$ cat config.mk
export PLATFORM = asap7
export DESIGN_NAME = eth_rx_port_arbiter_flat
export DESIGN_NICKNAME = d
export VERILOG_FILES = /design/src/rtl/eth_rx_port_arbiter_pkg.sv /design/src/rtl/eth_rx_port_arbiter_if.sv /design/src/rtl/eth_rx_port_arbiter_rr_pick.sv /design/src/rtl/eth_rx_port_arbiter.sv /design/src/flat_wrapper.sv
export SDC_FILE = /design/constraint.sdc
export NUM_CORES = 1
export LEC_CHECK = 0
export BUFFER_PORTS_ARGS = -buffer_cell BUFx2_ASAP7_75t_R
export CAP_MARGIN = 30
export CORE_MARGIN = 1
export CORE_UTILIZATION = 40
export CORNER = TC
export CTS_BUF_LIST = BUFx16f_ASAP7_75t_R
export CTS_CLUSTER_SIZE = 16
export DETAILED_ROUTE_END_ITERATION = 10
export HOLD_SLACK_MARGIN = 15.0
export PLACE_DENSITY = 0.7
export SLEW_MARGIN = 20
export SYNTH_ARGS = -nofsm -noshare
export SYNTH_HDL_FRONTEND = slang
export SYNTH_HIERARCHICAL = 1
export SYNTH_MINIMUM_KEEP_SIZE = 0
export SYNTH_SLANG_ARGS = --single-unit
$ cat constraint.sdc
# times in ps, capacitances in fF
create_clock -name clk -period 340 [get_ports clk]
set_input_delay 17 -clock clk [delete_from_list [all_inputs] [get_ports clk]]
set_output_delay 17 -clock clk [all_outputs]
set_load 1 [all_outputs]
$ cat src/rtl/eth_rx_port_arbiter_pkg.sv
// -----------------------------------------------------------------------------
// eth_rx_port_arbiter_pkg
// Shared types and constants for the ingress-port arbiter that sits in front
// of the ethernet frame parser.
//   arb_state_t        : arbiter FSM state (IDLE = arbitrating, PASS = frame
//                        in flight from the granted port)
//   ETH_ARB_MAX_PORTS  : largest supported number of ingress ports
// -----------------------------------------------------------------------------
package eth_rx_port_arbiter_pkg;

   localparam int ETH_ARB_MAX_PORTS = 16;

   typedef enum logic {
      ARB_IDLE = 1'b0,
      ARB_PASS = 1'b1
   } arb_state_t;

endpackage : eth_rx_port_arbiter_pkg

$ cat src/rtl/eth_rx_port_arbiter_if.sv
// -----------------------------------------------------------------------------
// eth_rx_port_arbiter_if
// AXI-Stream bundle carrying N parallel lanes of DW-bit data. The ingress side
// of the arbiter uses N = N_PORTS (one lane per MAC port); the egress side to
// the parser uses N = 1 and carries the source-port tag on tid.
//   tdata  [N*DW] : lane p uses bits [p*DW +: DW]
//   tvalid [N]    : per-lane valid
//   tlast  [N]    : per-lane end of frame
//   tready [N]    : per-lane ready (driven by the sink)
//   tid    [TID_W]: source tag (meaningful on the egress side only)
// Modports: master = stream source, slave = stream sink.
// -----------------------------------------------------------------------------
interface eth_rx_port_arbiter_if #(
   parameter int DW    = 64,
   parameter int N     = 1,
   parameter int TID_W = 1
);

   logic [N*DW-1:0]  tdata;
   logic [N-1:0]     tvalid;
   logic [N-1:0]     tlast;
   logic [N-1:0]     tready;
   logic [TID_W-1:0] tid;

   modport master (
      output tdata,
      output tvalid,
      output tlast,
      output tid,
      input  tready
   );

   modport slave (
      input  tdata,
      input  tvalid,
      input  tlast,
      input  tid,
      output tready
   );

endinterface : eth_rx_port_arbiter_if

$ cat src/rtl/eth_rx_port_arbiter_rr_pick.sv
// -----------------------------------------------------------------------------
// eth_rr_pick
// Combinational round-robin selector. Returns the first set bit of req found
// scanning upward from last+1 with wrap-around, so the port named by last has
// the lowest priority.
//   req  [N]      : request vector
//   last [LW]     : index of the most recently served requester
//   pick [LW]     : selected index (only meaningful when any = 1)
//   any           : at least one request present
// -----------------------------------------------------------------------------
module eth_rr_pick #(
   parameter int N  = 4,
   parameter int LW = (N > 1) ? $clog2(N) : 1
) (
   input  logic [N-1:0]  req,
   input  logic [LW-1:0] last,
   output logic [LW-1:0] pick,
   output logic          any
);

   logic [N-1:0] rot;
   int unsigned  idx;
   logic         found;

   // Rotate so that bit 0 is port last+1, take the lowest set bit, then map
   // the rotated position back to a real port index.
   always_comb begin
      rot   = '0;
      idx   = 0;
      found = 1'b0;
      for (int unsigned i = 0; i < N; i++) begin
         rot[i] = req[(int'(last) + 1 + i) % N];
      end
      for (int unsigned i = 0; i < N; i++) begin
         if (rot[i] && !found) begin
            found = 1'b1;
            idx   = i;
         end
      end
      pick = LW'((int'(last) + 1 + idx) % N);
      any  = |req;
   end

endmodule : eth_rr_pick

$ cat src/rtl/eth_rx_port_arbiter.sv
// -----------------------------------------------------------------------------
// eth_rx_port_arbiter
// Frame-granular round-robin arbiter sharing one frame parser between N_PORTS
// AXI-Stream ingress ports. A grant is held until the granted port's tlast
// beat is accepted downstream, so frames are never interleaved. Every output
// beat carries the source port index on m_axis.tid.
//   clk        : system clock
//   rst        : synchronous, active-high reset
//   s_axis     : ingress bundle, N_PORTS lanes (sink side)
//   m_axis     : egress bundle to the parser, one lane, tid = granted port
//   busy       : high while a frame is in flight
//   frame_cnt  : completed frames per port, port p at [p*CNT_W +: CNT_W],
//                wrapping modulo 2^CNT_W
// -----------------------------------------------------------------------------
module eth_rx_port_arbiter
   import eth_rx_port_arbiter_pkg::*;
#(
   parameter int DATA_WIDTH = 64,
   parameter int N_PORTS    = 4,
   parameter int PORT_W     = $clog2(N_PORTS),
   parameter int CNT_W      = 16
) (
   input  logic                       clk,
   input  logic                       rst,
   eth_rx_port_arbiter_if.slave       s_axis,
   eth_rx_port_arbiter_if.master      m_axis,
   output logic                       busy,
   output logic [N_PORTS*CNT_W-1:0]   frame_cnt
);

   arb_state_t        state_q, state_d;
   logic [PORT_W-1:0] grant_q, grant_d;
   logic [PORT_W-1:0] last_grant_q, last_grant_d;
   logic [CNT_W-1:0]  cnt_q [N_PORTS];

   logic [PORT_W-1:0] rr_pick;
   logic              rr_any;
   logic              eof;

   eth_rr_pick #(
      .N  (N_PORTS),
      .LW (PORT_W)
   ) u_pick (
      .req  (s_axis.tvalid),
      .last (last_grant_q),
      .pick (rr_pick),
      .any  (rr_any)
   );

   // Next state and the pass-through data path. The data path has no
   // register stage: in PASS the granted lane is muxed straight to the parser.
   always_comb begin
      state_d       = state_q;
      grant_d       = grant_q;
      last_grant_d  = last_grant_q;
      eof           = 1'b0;
      busy          = 1'b0;
      s_axis.tready = '0;
      m_axis.tvalid = 1'b0;
      m_axis.tlast  = 1'b0;
      m_axis.tid    = '0;
      m_axis.tdata  = s_axis.tdata[grant_q*DATA_WIDTH +: DATA_WIDTH];

      unique case (state_q)
         ARB_IDLE: begin
            if (rr_any) begin
               grant_d = rr_pick;
               state_d = ARB_PASS;
            end
         end
         ARB_PASS: begin
            busy                   = 1'b1;
            m_axis.tid             = grant_q;
            m_axis.tvalid          = s_axis.tvalid[grant_q];
            m_axis.tlast           = s_axis.tlast[grant_q];
            s_axis.tready[grant_q] = m_axis.tready;
            if (s_axis.tvalid[grant_q] && m_axis.tready && s_axis.tlast[grant_q]) begin
               eof          = 1'b1;
               last_grant_d = grant_q;
               state_d      = ARB_IDLE;
            end
         end
         default: state_d = ARB_IDLE;
      endcase
   end

   always_ff @(posedge clk) begin
      if (rst) begin
         state_q      <= ARB_IDLE;
         grant_q      <= '0;
         last_grant_q <= PORT_W'(N_PORTS - 1);
      end else begin
         state_q      <= state_d;
         grant_q      <= grant_d;
         last_grant_q <= last_grant_d;
      end
   end

   always_ff @(posedge clk) begin
      if (rst) begin
         for (int unsigned p = 0; p < N_PORTS; p++) begin
            cnt_q[p] <= '0;
         end
      end else if (eof) begin
         cnt_q[grant_q] <= cnt_q[grant_q] + 1'b1;
      end
   end

   always_comb begin
      frame_cnt = '0;
      for (int unsigned p = 0; p < N_PORTS; p++) begin
         frame_cnt[p*CNT_W +: CNT_W] = cnt_q[p];
      end
   end

endmodule : eth_rx_port_arbiter

$ cat src/flat_wrapper.sv
// flat-port wrapper written by rule: the top's interface ports become plain ports
module eth_rx_port_arbiter_flat import eth_rx_port_arbiter_pkg::*;
#(
   parameter int DATA_WIDTH = 64,
   parameter int N_PORTS    = 4,
   parameter int PORT_W     = $clog2(N_PORTS),
   parameter int CNT_W      = 16
)
  (clk, rst, busy, frame_cnt, s_axis_tdata, s_axis_tvalid, s_axis_tlast, s_axis_tid, s_axis_tready, m_axis_tdata, m_axis_tvalid, m_axis_tlast, m_axis_tid, m_axis_tready);
  eth_rx_port_arbiter_if #(.DW((64)), .N((4)), .TID_W((2))) s_axis_i ();
  eth_rx_port_arbiter_if #(.DW((64)), .N(1), .TID_W((2))) m_axis_i ();
  input  logic clk;
  input  logic rst;
  output logic busy;
  output logic [N_PORTS*CNT_W-1:0] frame_cnt;
  input wire logic [$bits(s_axis_i.tdata)-1:0] s_axis_tdata;
  input wire logic [$bits(s_axis_i.tvalid)-1:0] s_axis_tvalid;
  input wire logic [$bits(s_axis_i.tlast)-1:0] s_axis_tlast;
  input wire logic [$bits(s_axis_i.tid)-1:0] s_axis_tid;
  output wire logic [$bits(s_axis_i.tready)-1:0] s_axis_tready;
  output wire logic [$bits(m_axis_i.tdata)-1:0] m_axis_tdata;
  output wire logic [$bits(m_axis_i.tvalid)-1:0] m_axis_tvalid;
  output wire logic [$bits(m_axis_i.tlast)-1:0] m_axis_tlast;
  output wire logic [$bits(m_axis_i.tid)-1:0] m_axis_tid;
  input wire logic [$bits(m_axis_i.tready)-1:0] m_axis_tready;
  assign s_axis_i.tdata = s_axis_tdata;
  assign s_axis_i.tvalid = s_axis_tvalid;
  assign s_axis_i.tlast = s_axis_tlast;
  assign s_axis_i.tid = s_axis_tid;
  assign s_axis_tready = s_axis_i.tready;
  assign m_axis_tdata = m_axis_i.tdata;
  assign m_axis_tvalid = m_axis_i.tvalid;
  assign m_axis_tlast = m_axis_i.tlast;
  assign m_axis_tid = m_axis_i.tid;
  assign m_axis_i.tready = m_axis_tready;
  eth_rx_port_arbiter #(.DATA_WIDTH(DATA_WIDTH), .N_PORTS(N_PORTS), .PORT_W(PORT_W), .CNT_W(CNT_W)) u_core (.clk(clk), .rst(rst), .s_axis(s_axis_i), .m_axis(m_axis_i), .busy(busy), .frame_cnt(frame_cnt));
endmodule
==> run_summary.xml, run 1 <==
<?xml version="1.0" encoding="UTF-8"?>
<metrics>
  <group name="clocking">
    <metric name="clock_sinks" unit="">71</metric>
    <metric name="skew_pair_late_insertion_delay" unit="ps">48</metric>
    <metric name="clk_pin_slew_worst_paths" unit="ps">11</metric>
    <metric name="clk_root_buffer_cell" unit="">BUFx16f_ASAP7_75t_R</metric>
    <metric name="cts_buffers" unit="">9</metric>
    <metric name="max_clock_buf_depth" unit="">2</metric>
    <metric name="cts_tree" unit="">done</metric>
    <metric name="htree_levels" unit="">3</metric>
  </group>
  <group name="critical_path">
    <metric name="timing.reg2reg.worst_path_depth" unit="">9</metric>
    <metric name="setup.worst_path.end" unit="">m_axis_tdata[47]</metric>
    <metric name="regToRegStartpoint" unit="">u_core/grant_q[0]</metric>
    <metric name="critical_path_required" unit="ps">323</metric>
    <metric name="arrival" unit="ps">327</metric>
    <metric name="r2r-end" unit="">u_core/cnt_q[0][10]</metric>
    <metric name="critPathLaunchType" unit="">flop</metric>
    <metric name="endpoint_kind" unit="">output port</metric>
    <metric name="maximum_net_fanout_on_the_critical_path" unit="">53</metric>
    <metric name="crit_start" unit="">u_core/grant_q[0]</metric>
    <metric name="ff2ff_setup_slack" unit="ps">-0.5</metric>
    <metric name="critical_path_class" unit="">reg2out</metric>
  </group>
  <group name="synth">
    <metric name="warnings_from_yosys" unit="">34</metric>
    <metric name="synth_top_area_frac" unit="">0.212</metric>
    <metric name="postSynthCellCount" unit="">890</metric>
    <metric name="syn_nets" unit="">1159</metric>
    <metric name="ys_seq_elements" unit="">71</metric>
    <metric name="ys_seq_area_frac" unit="">0.212</metric>
    <metric name="synth_area_leader_cell" unit="">DFFHQNx1_ASAP7_75t_R</metric>
    <metric name="post_synth_instance_area" unit="um^2">97.6</metric>
    <metric name="synthTopCellsByArea" unit="">DFFHQNx1_ASAP7_75t_R, AO21x1_ASAP7_75t_R, AND2x2_ASAP7_75t_R, OA21x2_ASAP7_75t_R, OR2x2_ASAP7_75t_R</metric>
    <metric name="syn-mean-instance-area" unit="um^2">0.110</metric>
    <metric name="yosysUniqueCellTypes" unit="">44</metric>
  </group>
  <group name="power">
    <metric name="finalPower" unit="W">0.00104</metric>
    <metric name="power_density" unit="nW/um^2">7770</metric>
    <metric name="power.ir.vdd_worst" unit="mV">5.28</metric>
    <metric name="leakage" unit="nW">132</metric>
  </group>
  <group name="die">
    <metric name="placement_rows" unit="">57</metric>
    <metric name="design.portCount" unit="">406</metric>
    <metric name="dieWidth" unit="um">17.6</metric>
    <metric name="vertical_die_dimension" unit="um">17.6</metric>
    <metric name="fp.dieArea" unit="um^2">310</metric>
    <metric name="floorplan.initialDensity" unit="">0.408</metric>
    <metric name="core_area" unit="um^2">239</metric>
  </group>
  <group name="placed_design">
    <metric name="place_inst" unit="">1368</metric>
    <metric name="buffers_added_on_ports" unit="">403</metric>
    <metric name="gp_routability_congestion" unit="">0.626</metric>
    <metric name="dp_hpwl" unit="mm">2.74</metric>
  </group>
  <group name="global_route">
    <metric name="grt_pass1_wl" unit="mm">4.84</metric>
    <metric name="aggregate_global_route_resource_usage" unit="">0.127</metric>
    <metric name="grt_start_max_net_pins" unit="">107</metric>
    <metric name="total_grt_overflow" unit="">0</metric>
    <metric name="grt_pass1_vias" unit="">9102</metric>
  </group>
  <group name="outcome">
    <metric name="failed_checks" unit="">setup timing</metric>
    <metric name="run_status" unit="">complete, but fails checks</metric>
  </group>
  <group name="routing">
    <metric name="detail_route.drc_violations" unit="">0</metric>
    <metric name="vias_per_cell" unit="">6.95</metric>
    <metric name="detailed_route_via_count" unit="">9721</metric>
    <metric name="wl_m2" unit="mm">1.04</metric>
    <metric name="totalWireLength" unit="mm">3.43</metric>
    <metric name="average_wire_per_standard_cell" unit="um">2.45</metric>
    <metric name="detailroute.wirelength.m4" unit="um">577</metric>
    <metric name="post_detailed_route_count_of_antenna_violating_nets" unit="">0</metric>
    <metric name="m3_wire_len" unit="mm">1.48</metric>
    <metric name="drtIter0Drc" unit="">214</metric>
    <metric name="detail_route.first_pass.iterations" unit="">4</metric>
  </group>
  <group name="timing">
    <metric name="timing.setup.tns" unit="ps">-13.5</metric>
    <metric name="fin_crit_sh" unit="">1.01</metric>
    <metric name="setup_repair_after_global_routing_missed_its_margin" unit="">true</metric>
    <metric name="slew_headroom" unit="">0.533</metric>
    <metric name="slew_violations" unit="">0</metric>
    <metric name="tightest_slew" unit="ps">149</metric>
    <metric name="finalSetupViolCount" unit="">11</metric>
    <metric name="layout_min_cycle_time" unit="ps">344</metric>
    <metric name="timing_hold_violations_final" unit="">0</metric>
    <metric name="max_freq" unit="GHz">2.91</metric>
    <metric name="finClkSkew" unit="ps">4.67</metric>
    <metric name="final.setup.worst_slack" unit="ps">-3.99</metric>
  </group>
  <group name="layout">
    <metric name="fillerInstances" unit="">1347</metric>
    <metric name="finish.utilization" unit="">0.562</metric>
    <metric name="diodes" unit="">0</metric>
    <metric name="design.final.nets" unit="">1549</metric>
    <metric name="layout_cell_share_with_drive_strength_beyond_1" unit="">0.651</metric>
    <metric name="layout.cells.most_common_list" unit="">BUFx2_ASAP7_75t_R, AO21x1_ASAP7_75t_R, AND2x2_ASAP7_75t_R</metric>
    <metric name="leading_cell_type_in_the_layout_fill_and_taps_excluded" unit="">BUFx2_ASAP7_75t_R</metric>
    <metric name="post_layout_nonfiller_instances" unit="">1399</metric>
    <metric name="syn2layout_area_growth" unit="%">37.8</metric>
  </group>
  <group name="flow_run">
    <metric name="cap_viol_max_count" unit="">0</metric>
  </group>
  <group name="hold_path">
    <metric name="hold_path_class" unit="">in2reg</metric>
  </group>
</metrics>
stage by stage:
| stage | cell area (um^2) | setup slack, ps | hold slack [ps] |
|---|---|---|---|
| detailed placement | 127 | 10.4 | 51.8 |
| floorplan | 97.6 | 25.8 | 47.7 |
| global route | 134 | -7.30 | 30.7 |
| CTS | 132 | -0.716 | 28.6 |
| finish | 134 | -3.99 | 30.2 |
| global placement | 127 | 11.5 | 51.6 |
report_power, final:
part | leakage (nW) | internal [W] | switching [W]
Combinational | 111 | 0.000258 | 0.000186
Clock | 5.91 | 0.000225 | 0.000114
Sequential | 15.8 | 0.000257 | 0.00000498
Total | 132 | 0.000740 | 0.000304
cells by family (layout without fill, tap and decap cells):
family,after synthesis,count (layout),share of synthesized area
simple gates,318,318,0.296
buf+inv,155,550,0.104
flops,71,71,0.212
compound gates,337,337,0.374
xor+xnor,9,9,0.0148
synth_stat cells (all sizes together):
cell type    n
AND4         5
AND3        17
OA211       32
AND5         1
OR5          2
OAI21        8
DFFHQN      71
NOR2        11
AND2       140
BUF         71
AO31         8
OR2         75
AO21       154
OAI22       14
OR4          2
AO22        12
AO211        6
AOI21        2
AO32        14
NAND3        4
AO221        1
OR3         14
INV         84
XOR2         2
AOI211       1
AO222        1
XNOR2        7
OA222        2
NOR3         2
OA21        75
OA22         5
NAND2       45
AOI22        2
sequential cells by signal, indices dropped and copies added (netlist names), named ones only:
| signal | flops |
|---|---|
| u_core/cnt_q | 64 |
| u_core/grant_q | 2 |
| u_core/last_grant_q | 2 |
| u_core/state_q | 1 |
worst min-delay path by stage:
stage / start / to / cells after the start
6_report: rst / u_core/last_grant_q[0] / 3
3_3_place_gp: u_core/cnt_q[3][1] / u_core/cnt_q[3][1] / 1
4_1_cts: rst / u_core/last_grant_q[0] / 3
3_5_place_dp: u_core/cnt_q[3][1] / u_core/cnt_q[3][1] / 1
2_1_floorplan: m_axis_tready / s_axis_tready[1] / 1
5_1_grt: rst / u_core/last_grant_q[0] / 3
critical path, cell delays in order, from the launching register on:
cell	delay, ps
DFFHQNx3_ASAP7_75t_R	80
BUFx3_ASAP7_75t_R	30
BUFx16f_ASAP7_75t_R	22
AND2x2_ASAP7_75t_R	40
AO21x1_ASAP7_75t_R	22
OR2x2_ASAP7_75t_R	22
OA21x2_ASAP7_75t_R	18
BUFx2_ASAP7_75t_R	21
what timing repair did:
action                     in CTS  in global routing
setup buffers                   1                 11
hold buffers                    1                  0
pin swaps                       0                 20
cloned                          0                  2
hold endpoints to repair        2                  0
setup endpoints to repair      55                 62
resized for setup               5                 32
per-layer routing:
| layer | GRT usage | vias up | share of wire |
|---|---|---|---|
| M6 | 0 | 0 | 0 |
| M1 | - | 3814 | - |
| M5 | 0.0713 | 0 | 0.097 |
| M3 | 0.234 | 852 | 0.43 |
| M7 | 0 | - | 0 |
| M2 | 0.233 | 4799 | 0.30 |
| M4 | 0.0928 | 256 | 0.17 |
area by class of cell:
cell class | instances | area [um^2] | area share
clock buffers | 11 | 3.53 | 0.0262
clock inverters | 5 | 0.306 | 0.00228
repair buffers | 450 | 35.0 | 0.261
well taps | 114 | 3.32 | 0.0247
flip-flops and latches | 71 | 20.8 | 0.154
inverters | 84 | 3.78 | 0.0281
multi-input cells | 664 | 67.7 | 0.504
Note: power is estimated with default switching activity, not from simulation.
==> run 2: changes to the inputs <==
--- a/config.mk
+++ b/config.mk
@@ -6,7 +6,6 @@
 export NUM_CORES = 1
 export LEC_CHECK = 0
 export BUFFER_PORTS_ARGS = -buffer_cell BUFx2_ASAP7_75t_R
-export CAP_MARGIN = 30
 export CORE_MARGIN = 1
 export CORE_UTILIZATION = 40
 export CORNER = TC
@@ -21,3 +20,4 @@
 export SYNTH_HIERARCHICAL = 1
 export SYNTH_MINIMUM_KEEP_SIZE = 0
 export SYNTH_SLANG_ARGS = --single-unit
+export TNS_END_PERCENT = 50
==> run 2 against run 1 <==
Net effect: the flow still finishes with violations (setup timing); die area stayed put; final cell count stayed put; global-route usage stayed put; flip-flop and latch count stayed put; routed wire length is 0.23% lower; sequential share of layout area hardly changed; utilization is 0.17 points lower; count of clock-buffer cells in the layout stayed put; design area is 0.30% lower; clock skew is 0.50 ps lower; register-to-register slack hardly changed; critical endpoint is now m_axis_tdata[37].
==> run_summary.xml, run 2 (synthesis results as in run 1) <==
<?xml version="1.0" encoding="UTF-8"?>
<metrics>
  <group name="die">
    <metric name="design.portCount" unit="">406</metric>
    <metric name="placement_rows" unit="">57</metric>
    <metric name="dieWidth" unit="um">17.6</metric>
    <metric name="core_area" unit="um^2">239</metric>
    <metric name="fp.dieArea" unit="um^2">310</metric>
    <metric name="floorplan.initialDensity" unit="">0.408</metric>
    <metric name="vertical_die_dimension" unit="um">17.6</metric>
  </group>
  <group name="global_route">
    <metric name="grt_pass1_vias" unit="">9102</metric>
    <metric name="aggregate_global_route_resource_usage" unit="">0.127</metric>
    <metric name="total_grt_overflow" unit="">0</metric>
    <metric name="grt_pass1_wl" unit="mm">4.84</metric>
    <metric name="grt_start_max_net_pins" unit="">107</metric>
  </group>
  <group name="routing">
    <metric name="detailed_route_via_count" unit="">9674</metric>
    <metric name="drtIter0Drc" unit="">186</metric>
    <metric name="vias_per_cell" unit="">6.91</metric>
    <metric name="totalWireLength" unit="mm">3.43</metric>
    <metric name="post_detailed_route_count_of_antenna_violating_nets" unit="">0</metric>
    <metric name="detail_route.drc_violations" unit="">0</metric>
    <metric name="detail_route.first_pass.iterations" unit="">4</metric>
    <metric name="average_wire_per_standard_cell" unit="um">2.45</metric>
  </group>
  <group name="power">
    <metric name="leakage" unit="nW">132</metric>
    <metric name="finalPower" unit="W">0.00104</metric>
    <metric name="power_density" unit="nW/um^2">7770</metric>
    <metric name="power.ir.vdd_worst" unit="mV">5.27</metric>
  </group>
  <group name="timing">
    <metric name="max_freq" unit="GHz">2.90</metric>
    <metric name="timing.setup.tns" unit="ps">-23.1</metric>
    <metric name="slew_violations" unit="">0</metric>
    <metric name="finClkSkew" unit="ps">4.17</metric>
    <metric name="slew_headroom" unit="">0.523</metric>
    <metric name="tightest_slew" unit="ps">153</metric>
    <metric name="final.setup.worst_slack" unit="ps">-4.31</metric>
    <metric name="timing_hold_violations_final" unit="">0</metric>
    <metric name="fin_crit_sh" unit="">1.01</metric>
    <metric name="setup_repair_after_global_routing_missed_its_margin" unit="">true</metric>
    <metric name="layout_min_cycle_time" unit="ps">344</metric>
    <metric name="finalSetupViolCount" unit="">14</metric>
  </group>
  <group name="critical_path">
    <metric name="timing.reg2reg.worst_path_depth" unit="">9</metric>
    <metric name="ff2ff_setup_slack" unit="ps">-0.6</metric>
    <metric name="regToRegStartpoint" unit="">u_core/grant_q[0]</metric>
    <metric name="arrival" unit="ps">327</metric>
    <metric name="slowest_cell_on_the_critical_path" unit="">DFFHQNx3_ASAP7_75t_R</metric>
    <metric name="critPathLaunchType" unit="">flop</metric>
    <metric name="cell_by_cell_listing_of_the_critical_path" unit="">BUFx3 &gt; BUFx16f &gt; AND2x2 &gt; AO21x1 &gt; OR2x2 &gt; OA21x2 &gt; BUFx2</metric>
    <metric name="crit_buf_inv" unit="">3</metric>
    <metric name="critical_path.max_stage_delay" unit="ps">80</metric>
    <metric name="maximum_net_fanout_on_the_critical_path" unit="">53</metric>
    <metric name="critical_path_required" unit="ps">323</metric>
    <metric name="critical_path.top_delay_family" unit="">flip-flops</metric>
    <metric name="endpoint_kind" unit="">output port</metric>
    <metric name="r2r-end" unit="">u_core/cnt_q[0][10]</metric>
    <metric name="critical_path_class" unit="">reg2out</metric>
  </group>
  <group name="layout">
    <metric name="top_register" unit="">u_core/cnt_q</metric>
    <metric name="layout_cell_share_with_drive_strength_beyond_1" unit="">0.651</metric>
    <metric name="post_layout_nonfiller_instances" unit="">1399</metric>
    <metric name="diodes" unit="">0</metric>
    <metric name="layout.cells.most_common_list" unit="">BUFx2_ASAP7_75t_R, AO21x1_ASAP7_75t_R, AND2x2_ASAP7_75t_R</metric>
    <metric name="syn2layout_area_growth" unit="%">37.4</metric>
    <metric name="leading_cell_type_in_the_layout_fill_and_taps_excluded" unit="">BUFx2_ASAP7_75t_R</metric>
    <metric name="top_regs" unit="">u_core/cnt_q x64, u_core/grant_q x2, u_core/last_grant_q x2</metric>
    <metric name="design.final.nets" unit="">1549</metric>
    <metric name="largest_register_ff_count" unit="">64</metric>
  </group>
  <group name="clocking">
    <metric name="cts_tree" unit="">done</metric>
    <metric name="htree_levels" unit="">3</metric>
    <metric name="clk_pin_slew_worst_paths" unit="ps">11</metric>
    <metric name="skew_pair_late_insertion_delay" unit="ps">48</metric>
    <metric name="clk_root_buffer_cell" unit="">BUFx16f_ASAP7_75t_R</metric>
    <metric name="cts_buffers" unit="">9</metric>
    <metric name="clock_sinks" unit="">71</metric>
    <metric name="max_clock_buf_depth" unit="">2</metric>
  </group>
  <group name="hold_path">
    <metric name="hold-path-cell-count" unit="">3</metric>
    <metric name="hold_path_class" unit="">in2reg</metric>
    <metric name="min_delay_worst_endpoint" unit="">u_core/last_grant_q[0]</metric>
    <metric name="timing.hold.worst.start" unit="">rst</metric>
  </group>
  <group name="outcome">
    <metric name="failed_checks" unit="">setup timing</metric>
    <metric name="run_status" unit="">complete, but fails checks</metric>
  </group>
  <group name="placed_design">
    <metric name="gp_routability_congestion" unit="">0.626</metric>
    <metric name="place_inst" unit="">1368</metric>
    <metric name="buffers_added_on_ports" unit="">403</metric>
    <metric name="dp_hpwl" unit="mm">2.74</metric>
  </group>
  <group name="flow_run">
    <metric name="cap_viol_max_count" unit="">0</metric>
  </group>
</metrics>
[run 2: how the worst max path moves through the flow]
stage	cells after the start	start	slack, ps	end
after floorplan	9	flop	26	u_core/cnt_q[1][10]
after global placement	7	u_core/grant_q[0]	11	u_core/cnt_q[0][2]
after detailed placement	7	u_core/grant_q[0]	10	u_core/cnt_q[0][10]
after CTS	6	u_core/grant_q[0]	-0.7	m_axis_tdata[37]
after global routing	8	u_core/grant_q[0]	-13	m_axis_tdata[61]
final	7	u_core/grant_q[0]	-4	m_axis_tdata[37]
[run 2: repair_timing]
item                                    4_1_cts  5_1_grt
gates resized for setup                       5       25
hold buffers                                  1        0
gates cloned                                  0        2
pin swaps                                     0       14
setup buffers                                 1       11
hold endpoints to repair                      2        0
endpoints found under the setup margin       55       62
[run 2: power breakdown]
part,switching (W),internal [W],total [W]
clock,0.000114,0.000225,0.000339
combinational,0.000184,0.000256,0.000440
sequential,0.00000498,0.000257,0.000262
[run 2: area by class of cell]
cell class | instances | area (um^2)
clock inverters | 5 | 0.306
multi-input cells | 664 | 67.3
inverters | 84 | 3.78
clock buffers | 11 | 3.53
well taps | 114 | 3.32
flip-flops and latches | 71 | 20.8
repair buffers | 450 | 35.0
fillers | 1350 | 105
[run 2: stage by stage]
stage / hold slack [ps] / instance area (um^2) / util / worst slack (ps)
after floorplan: 47.7 / 97.6 / - / 25.8
after global placement: 51.6 / 127 / 0.532 / 11.5
after detailed placement: 51.8 / 127 / 0.532 / 10.4
after CTS: 28.6 / 132 / 0.550 / -0.716
after global routing: 30.7 / 134 / 0.560 / -12.9
final: 30.8 / 134 / 0.560 / -4.31
[run 2: tightest hold or removal path, delay by kind of cell]
kind | cells | cell delay (ps)
compound gates | 1 | 24
buf+inv | 2 | 46
[run 2: routing by layer]
layer / up-vias / GRT usage / wire length, um
M6: 0 / 0 / 0
M5: 0 / 0.0713 / 335
M7: - / 0 / 0
M2: 4763 / 0.233 / 1030
M3: 839 / 0.234 / 1480
M1: 3814 / - / -
M4: 258 / 0.0928 / 576
==> run 3: changes to the inputs <==
--- a/config.mk
+++ b/config.mk
@@ -5,15 +5,15 @@
 export SDC_FILE = /design/constraint.sdc
 export NUM_CORES = 1
 export LEC_CHECK = 0
-export BUFFER_PORTS_ARGS = -buffer_cell BUFx2_ASAP7_75t_R
 export CORE_MARGIN = 1
 export CORE_UTILIZATION = 40
 export CORNER = TC
 export CTS_BUF_LIST = BUFx16f_ASAP7_75t_R
 export CTS_CLUSTER_SIZE = 16
 export DETAILED_ROUTE_END_ITERATION = 10
+export DONT_BUFFER_PORTS = 1
 export HOLD_SLACK_MARGIN = 15.0
-export PLACE_DENSITY = 0.7
+export PLACE_DENSITY = 0.55
 export SLEW_MARGIN = 20
 export SYNTH_ARGS = -nofsm -noshare
 export SYNTH_HDL_FRONTEND = slang
==> run 3 against run 2 <==
Net effect: the flow now finishes without violations; clock power is 14% lower; power decreased by 14%; worst setup slack better by 9.1 ps; non-clock buffer count decreased by 400; sequential share of layout area is 4.4 points higher; die area stayed put; final cell count is 29% lower; count of clock-buffer cells in the layout decreased by 2; critical path depth did not move; combinational power shrank 23%; register-to-register slack gained 5 ps; routed wire length fell by 10%.
==> run_summary.xml, run 3 (synthesis results as in run 1) <==
<?xml version="1.0" encoding="UTF-8"?>
<metrics>
  <group name="outcome">
    <metric name="run_status" unit="">finished clean</metric>
  </group>
  <group name="routing">
    <metric name="vias_per_cell" unit="">8.11</metric>
    <metric name="detailed_route_via_count" unit="">8099</metric>
    <metric name="totalWireLength" unit="mm">3.07</metric>
    <metric name="detail_route.first_pass.iterations" unit="">4</metric>
    <metric name="post_detailed_route_count_of_antenna_violating_nets" unit="">0</metric>
    <metric name="average_wire_per_standard_cell" unit="um">3.07</metric>
    <metric name="detail_route.drc_violations" unit="">0</metric>
    <metric name="drtIter0Drc" unit="">168</metric>
  </group>
  <group name="die">
    <metric name="core_area" unit="um^2">239</metric>
    <metric name="vertical_die_dimension" unit="um">17.6</metric>
    <metric name="placement_rows" unit="">57</metric>
    <metric name="design.portCount" unit="">406</metric>
    <metric name="floorplan.initialDensity" unit="">0.408</metric>
    <metric name="dieWidth" unit="um">17.6</metric>
    <metric name="fp.dieArea" unit="um^2">310</metric>
  </group>
  <group name="critical_path">
    <metric name="critPathLaunchType" unit="">flop</metric>
    <metric name="arrival" unit="ps">376</metric>
    <metric name="ff2ff_setup_slack" unit="ps">5</metric>
    <metric name="crit_start" unit="">u_core/grant_q[0]</metric>
    <metric name="regToRegStartpoint" unit="">u_core/grant_q[0]</metric>
    <metric name="cell_by_cell_listing_of_the_critical_path" unit="">BUFx4f &gt; NAND2x1 &gt; OA211x2 &gt; OR5x1 &gt; OA21x2 &gt; BUFx3 &gt; AO32x1</metric>
    <metric name="maximum_net_fanout_on_the_critical_path" unit="">9</metric>
    <metric name="critical_path_class" unit="">reg2reg</metric>
    <metric name="slowest_cell_on_the_critical_path" unit="">OR5x1_ASAP7_75t_R</metric>
    <metric name="endpoint_kind" unit="">flop</metric>
    <metric name="critical_path.max_stage_delay" unit="ps">68</metric>
    <metric name="critical_path_required" unit="ps">380</metric>
    <metric name="crit_buf_inv" unit="">2</metric>
    <metric name="critical_path.top_delay_family" unit="">compound AO/OA/AOI/OAI gates</metric>
  </group>
  <group name="clocking">
    <metric name="clock_sinks" unit="">71</metric>
    <metric name="htree_levels" unit="">3</metric>
    <metric name="clk_pin_slew_worst_paths" unit="ps">10</metric>
    <metric name="skew_pair_late_insertion_delay" unit="ps">47</metric>
    <metric name="clk_root_buffer_cell" unit="">BUFx16f_ASAP7_75t_R</metric>
    <metric name="cts_buffers" unit="">9</metric>
    <metric name="max_clock_buf_depth" unit="">2</metric>
    <metric name="cts_tree" unit="">done</metric>
  </group>
  <group name="layout">
    <metric name="top_register" unit="">u_core/cnt_q</metric>
    <metric name="diodes" unit="">0</metric>
    <metric name="layout_cell_share_with_drive_strength_beyond_1" unit="">0.488</metric>
    <metric name="finish.utilization" unit="">0.436</metric>
    <metric name="leading_cell_type_in_the_layout_fill_and_taps_excluded" unit="">AO21x1_ASAP7_75t_R</metric>
    <metric name="syn2layout_area_growth" unit="%">6.92</metric>
    <metric name="design.final.nets" unit="">1149</metric>
    <metric name="largest_register_ff_count" unit="">64</metric>
    <metric name="top_regs" unit="">u_core/cnt_q x64, u_core/grant_q x2, u_core/last_grant_q x2</metric>
    <metric name="layout.cells.most_common_list" unit="">AO21x1_ASAP7_75t_R, AND2x2_ASAP7_75t_R, INVx1_ASAP7_75t_R</metric>
  </group>
  <group name="power">
    <metric name="power_density" unit="nW/um^2">8560</metric>
    <metric name="leakage" unit="nW">99.2</metric>
    <metric name="power.ir.vdd_worst" unit="mV">4.85</metric>
  </group>
  <group name="timing">
    <metric name="tightest_slew" unit="ps">214</metric>
    <metric name="finalSetupViolCount" unit="">0</metric>
    <metric name="slew_violations" unit="">0</metric>
    <metric name="slew_headroom" unit="">0.330</metric>
    <metric name="setup_repair_after_global_routing_missed_its_margin" unit="">false</metric>
    <metric name="fin_crit_sh" unit="">0.986</metric>
    <metric name="finClkSkew" unit="ps">4.12</metric>
    <metric name="timing_hold_violations_final" unit="">0</metric>
    <metric name="layout_min_cycle_time" unit="ps">335</metric>
    <metric name="max_freq" unit="GHz">2.98</metric>
    <metric name="timing.setup.tns" unit="ps">0</metric>
  </group>
  <group name="global_route">
    <metric name="aggregate_global_route_resource_usage" unit="">0.112</metric>
    <metric name="grt_pass1_wl" unit="mm">4.28</metric>
    <metric name="total_grt_overflow" unit="">0</metric>
    <metric name="grt_start_max_net_pins" unit="">124</metric>
    <metric name="grt_pass1_vias" unit="">7556</metric>
  </group>
  <group name="placed_design">
    <metric name="gp_routability_congestion" unit="">0.601</metric>
    <metric name="buffers_added_on_ports" unit="">0</metric>
    <metric name="dp_hpwl" unit="mm">2.42</metric>
  </group>
  <group name="hold_path">
    <metric name="hold_path_class" unit="">in2reg</metric>
    <metric name="timing.hold.worst.start" unit="">s_axis_tvalid[2]</metric>
  </group>
  <group name="flow_run">
    <metric name="cap_viol_max_count" unit="">0</metric>
  </group>
</metrics>
run 3: metrics by stage:
step	setup WS [ps]	hold slack (ps)	cells	cell area [um^2]	power, W
floorplan	25.8	47.7	890	97.6	0.000567
global placement	12.0	25.5	969	98.2	0.000591
detailed placement	11.3	25.2	969	98.2	0.000590
CTS	2.02	15.4	993	103	0.000885
global route	0.256	17.3	999	104	0.000918
finish	4.81	16.6	999	104	0.000893
run 3: layout make-up:
class,instances,area (um^2)
Clock buffer,9,2.89
Inverter,84,3.78
Multi-Input combinational cell,664,67.5
Fill cell,1349,135
Sequential cell,71,20.8
Tap cell,114,3.32
Clock inverter,7,0.350
Timing Repair Buffer,50,5.72
run 3: repair_timing:
item	4_1_cts	5_1_grt
setup buffers	2	4
cloned	0	2
pin swaps	1	7
hold buffers	6	0
setup endpoints to repair	52	60
hold endpoints to repair	11	0
gates resized for setup	12	9
run 3: where the power goes:
part           leakage, nW  switching [W]  internal [W]
logic                 78.6       0.000157      0.000183
registers             15.8     0.00000385      0.000258
clock network         4.86       0.000106      0.000185
total                 99.2       0.000267      0.000626
run 3: final timing paths:
check / end / cells past startpoint
hold / removal: u_core/grant_q[0] / 3
setup reg to reg: u_core/cnt_q[3][12] / 7
setup / recovery: u_core/cnt_q[3][12] / 7
hold reg to reg: u_core/cnt_q[3][2] / 1
run 3: worst register-to-register path, stage delays in order, from the launching register on:
cell and delay [ps]:
DFFHQNx3_ASAP7_75t_R 67, BUFx4f_ASAP7_75t_R 29, NAND2x1_ASAP7_75t_R 13, OA211x2_ASAP7_75t_R 40, OR5x1_ASAP7_75t_R 68, OA21x2_ASAP7_75t_R 45, BUFx3_ASAP7_75t_R 30, AO32x1_ASAP7_75t_R 37
run 3: metal layers:
layer  global-route usage  wire length (um)
M2                  0.204               976
M6                      0                 0
M4                 0.0744               451
M3                  0.216              1370
M7                      0                 0
M5                 0.0570               272
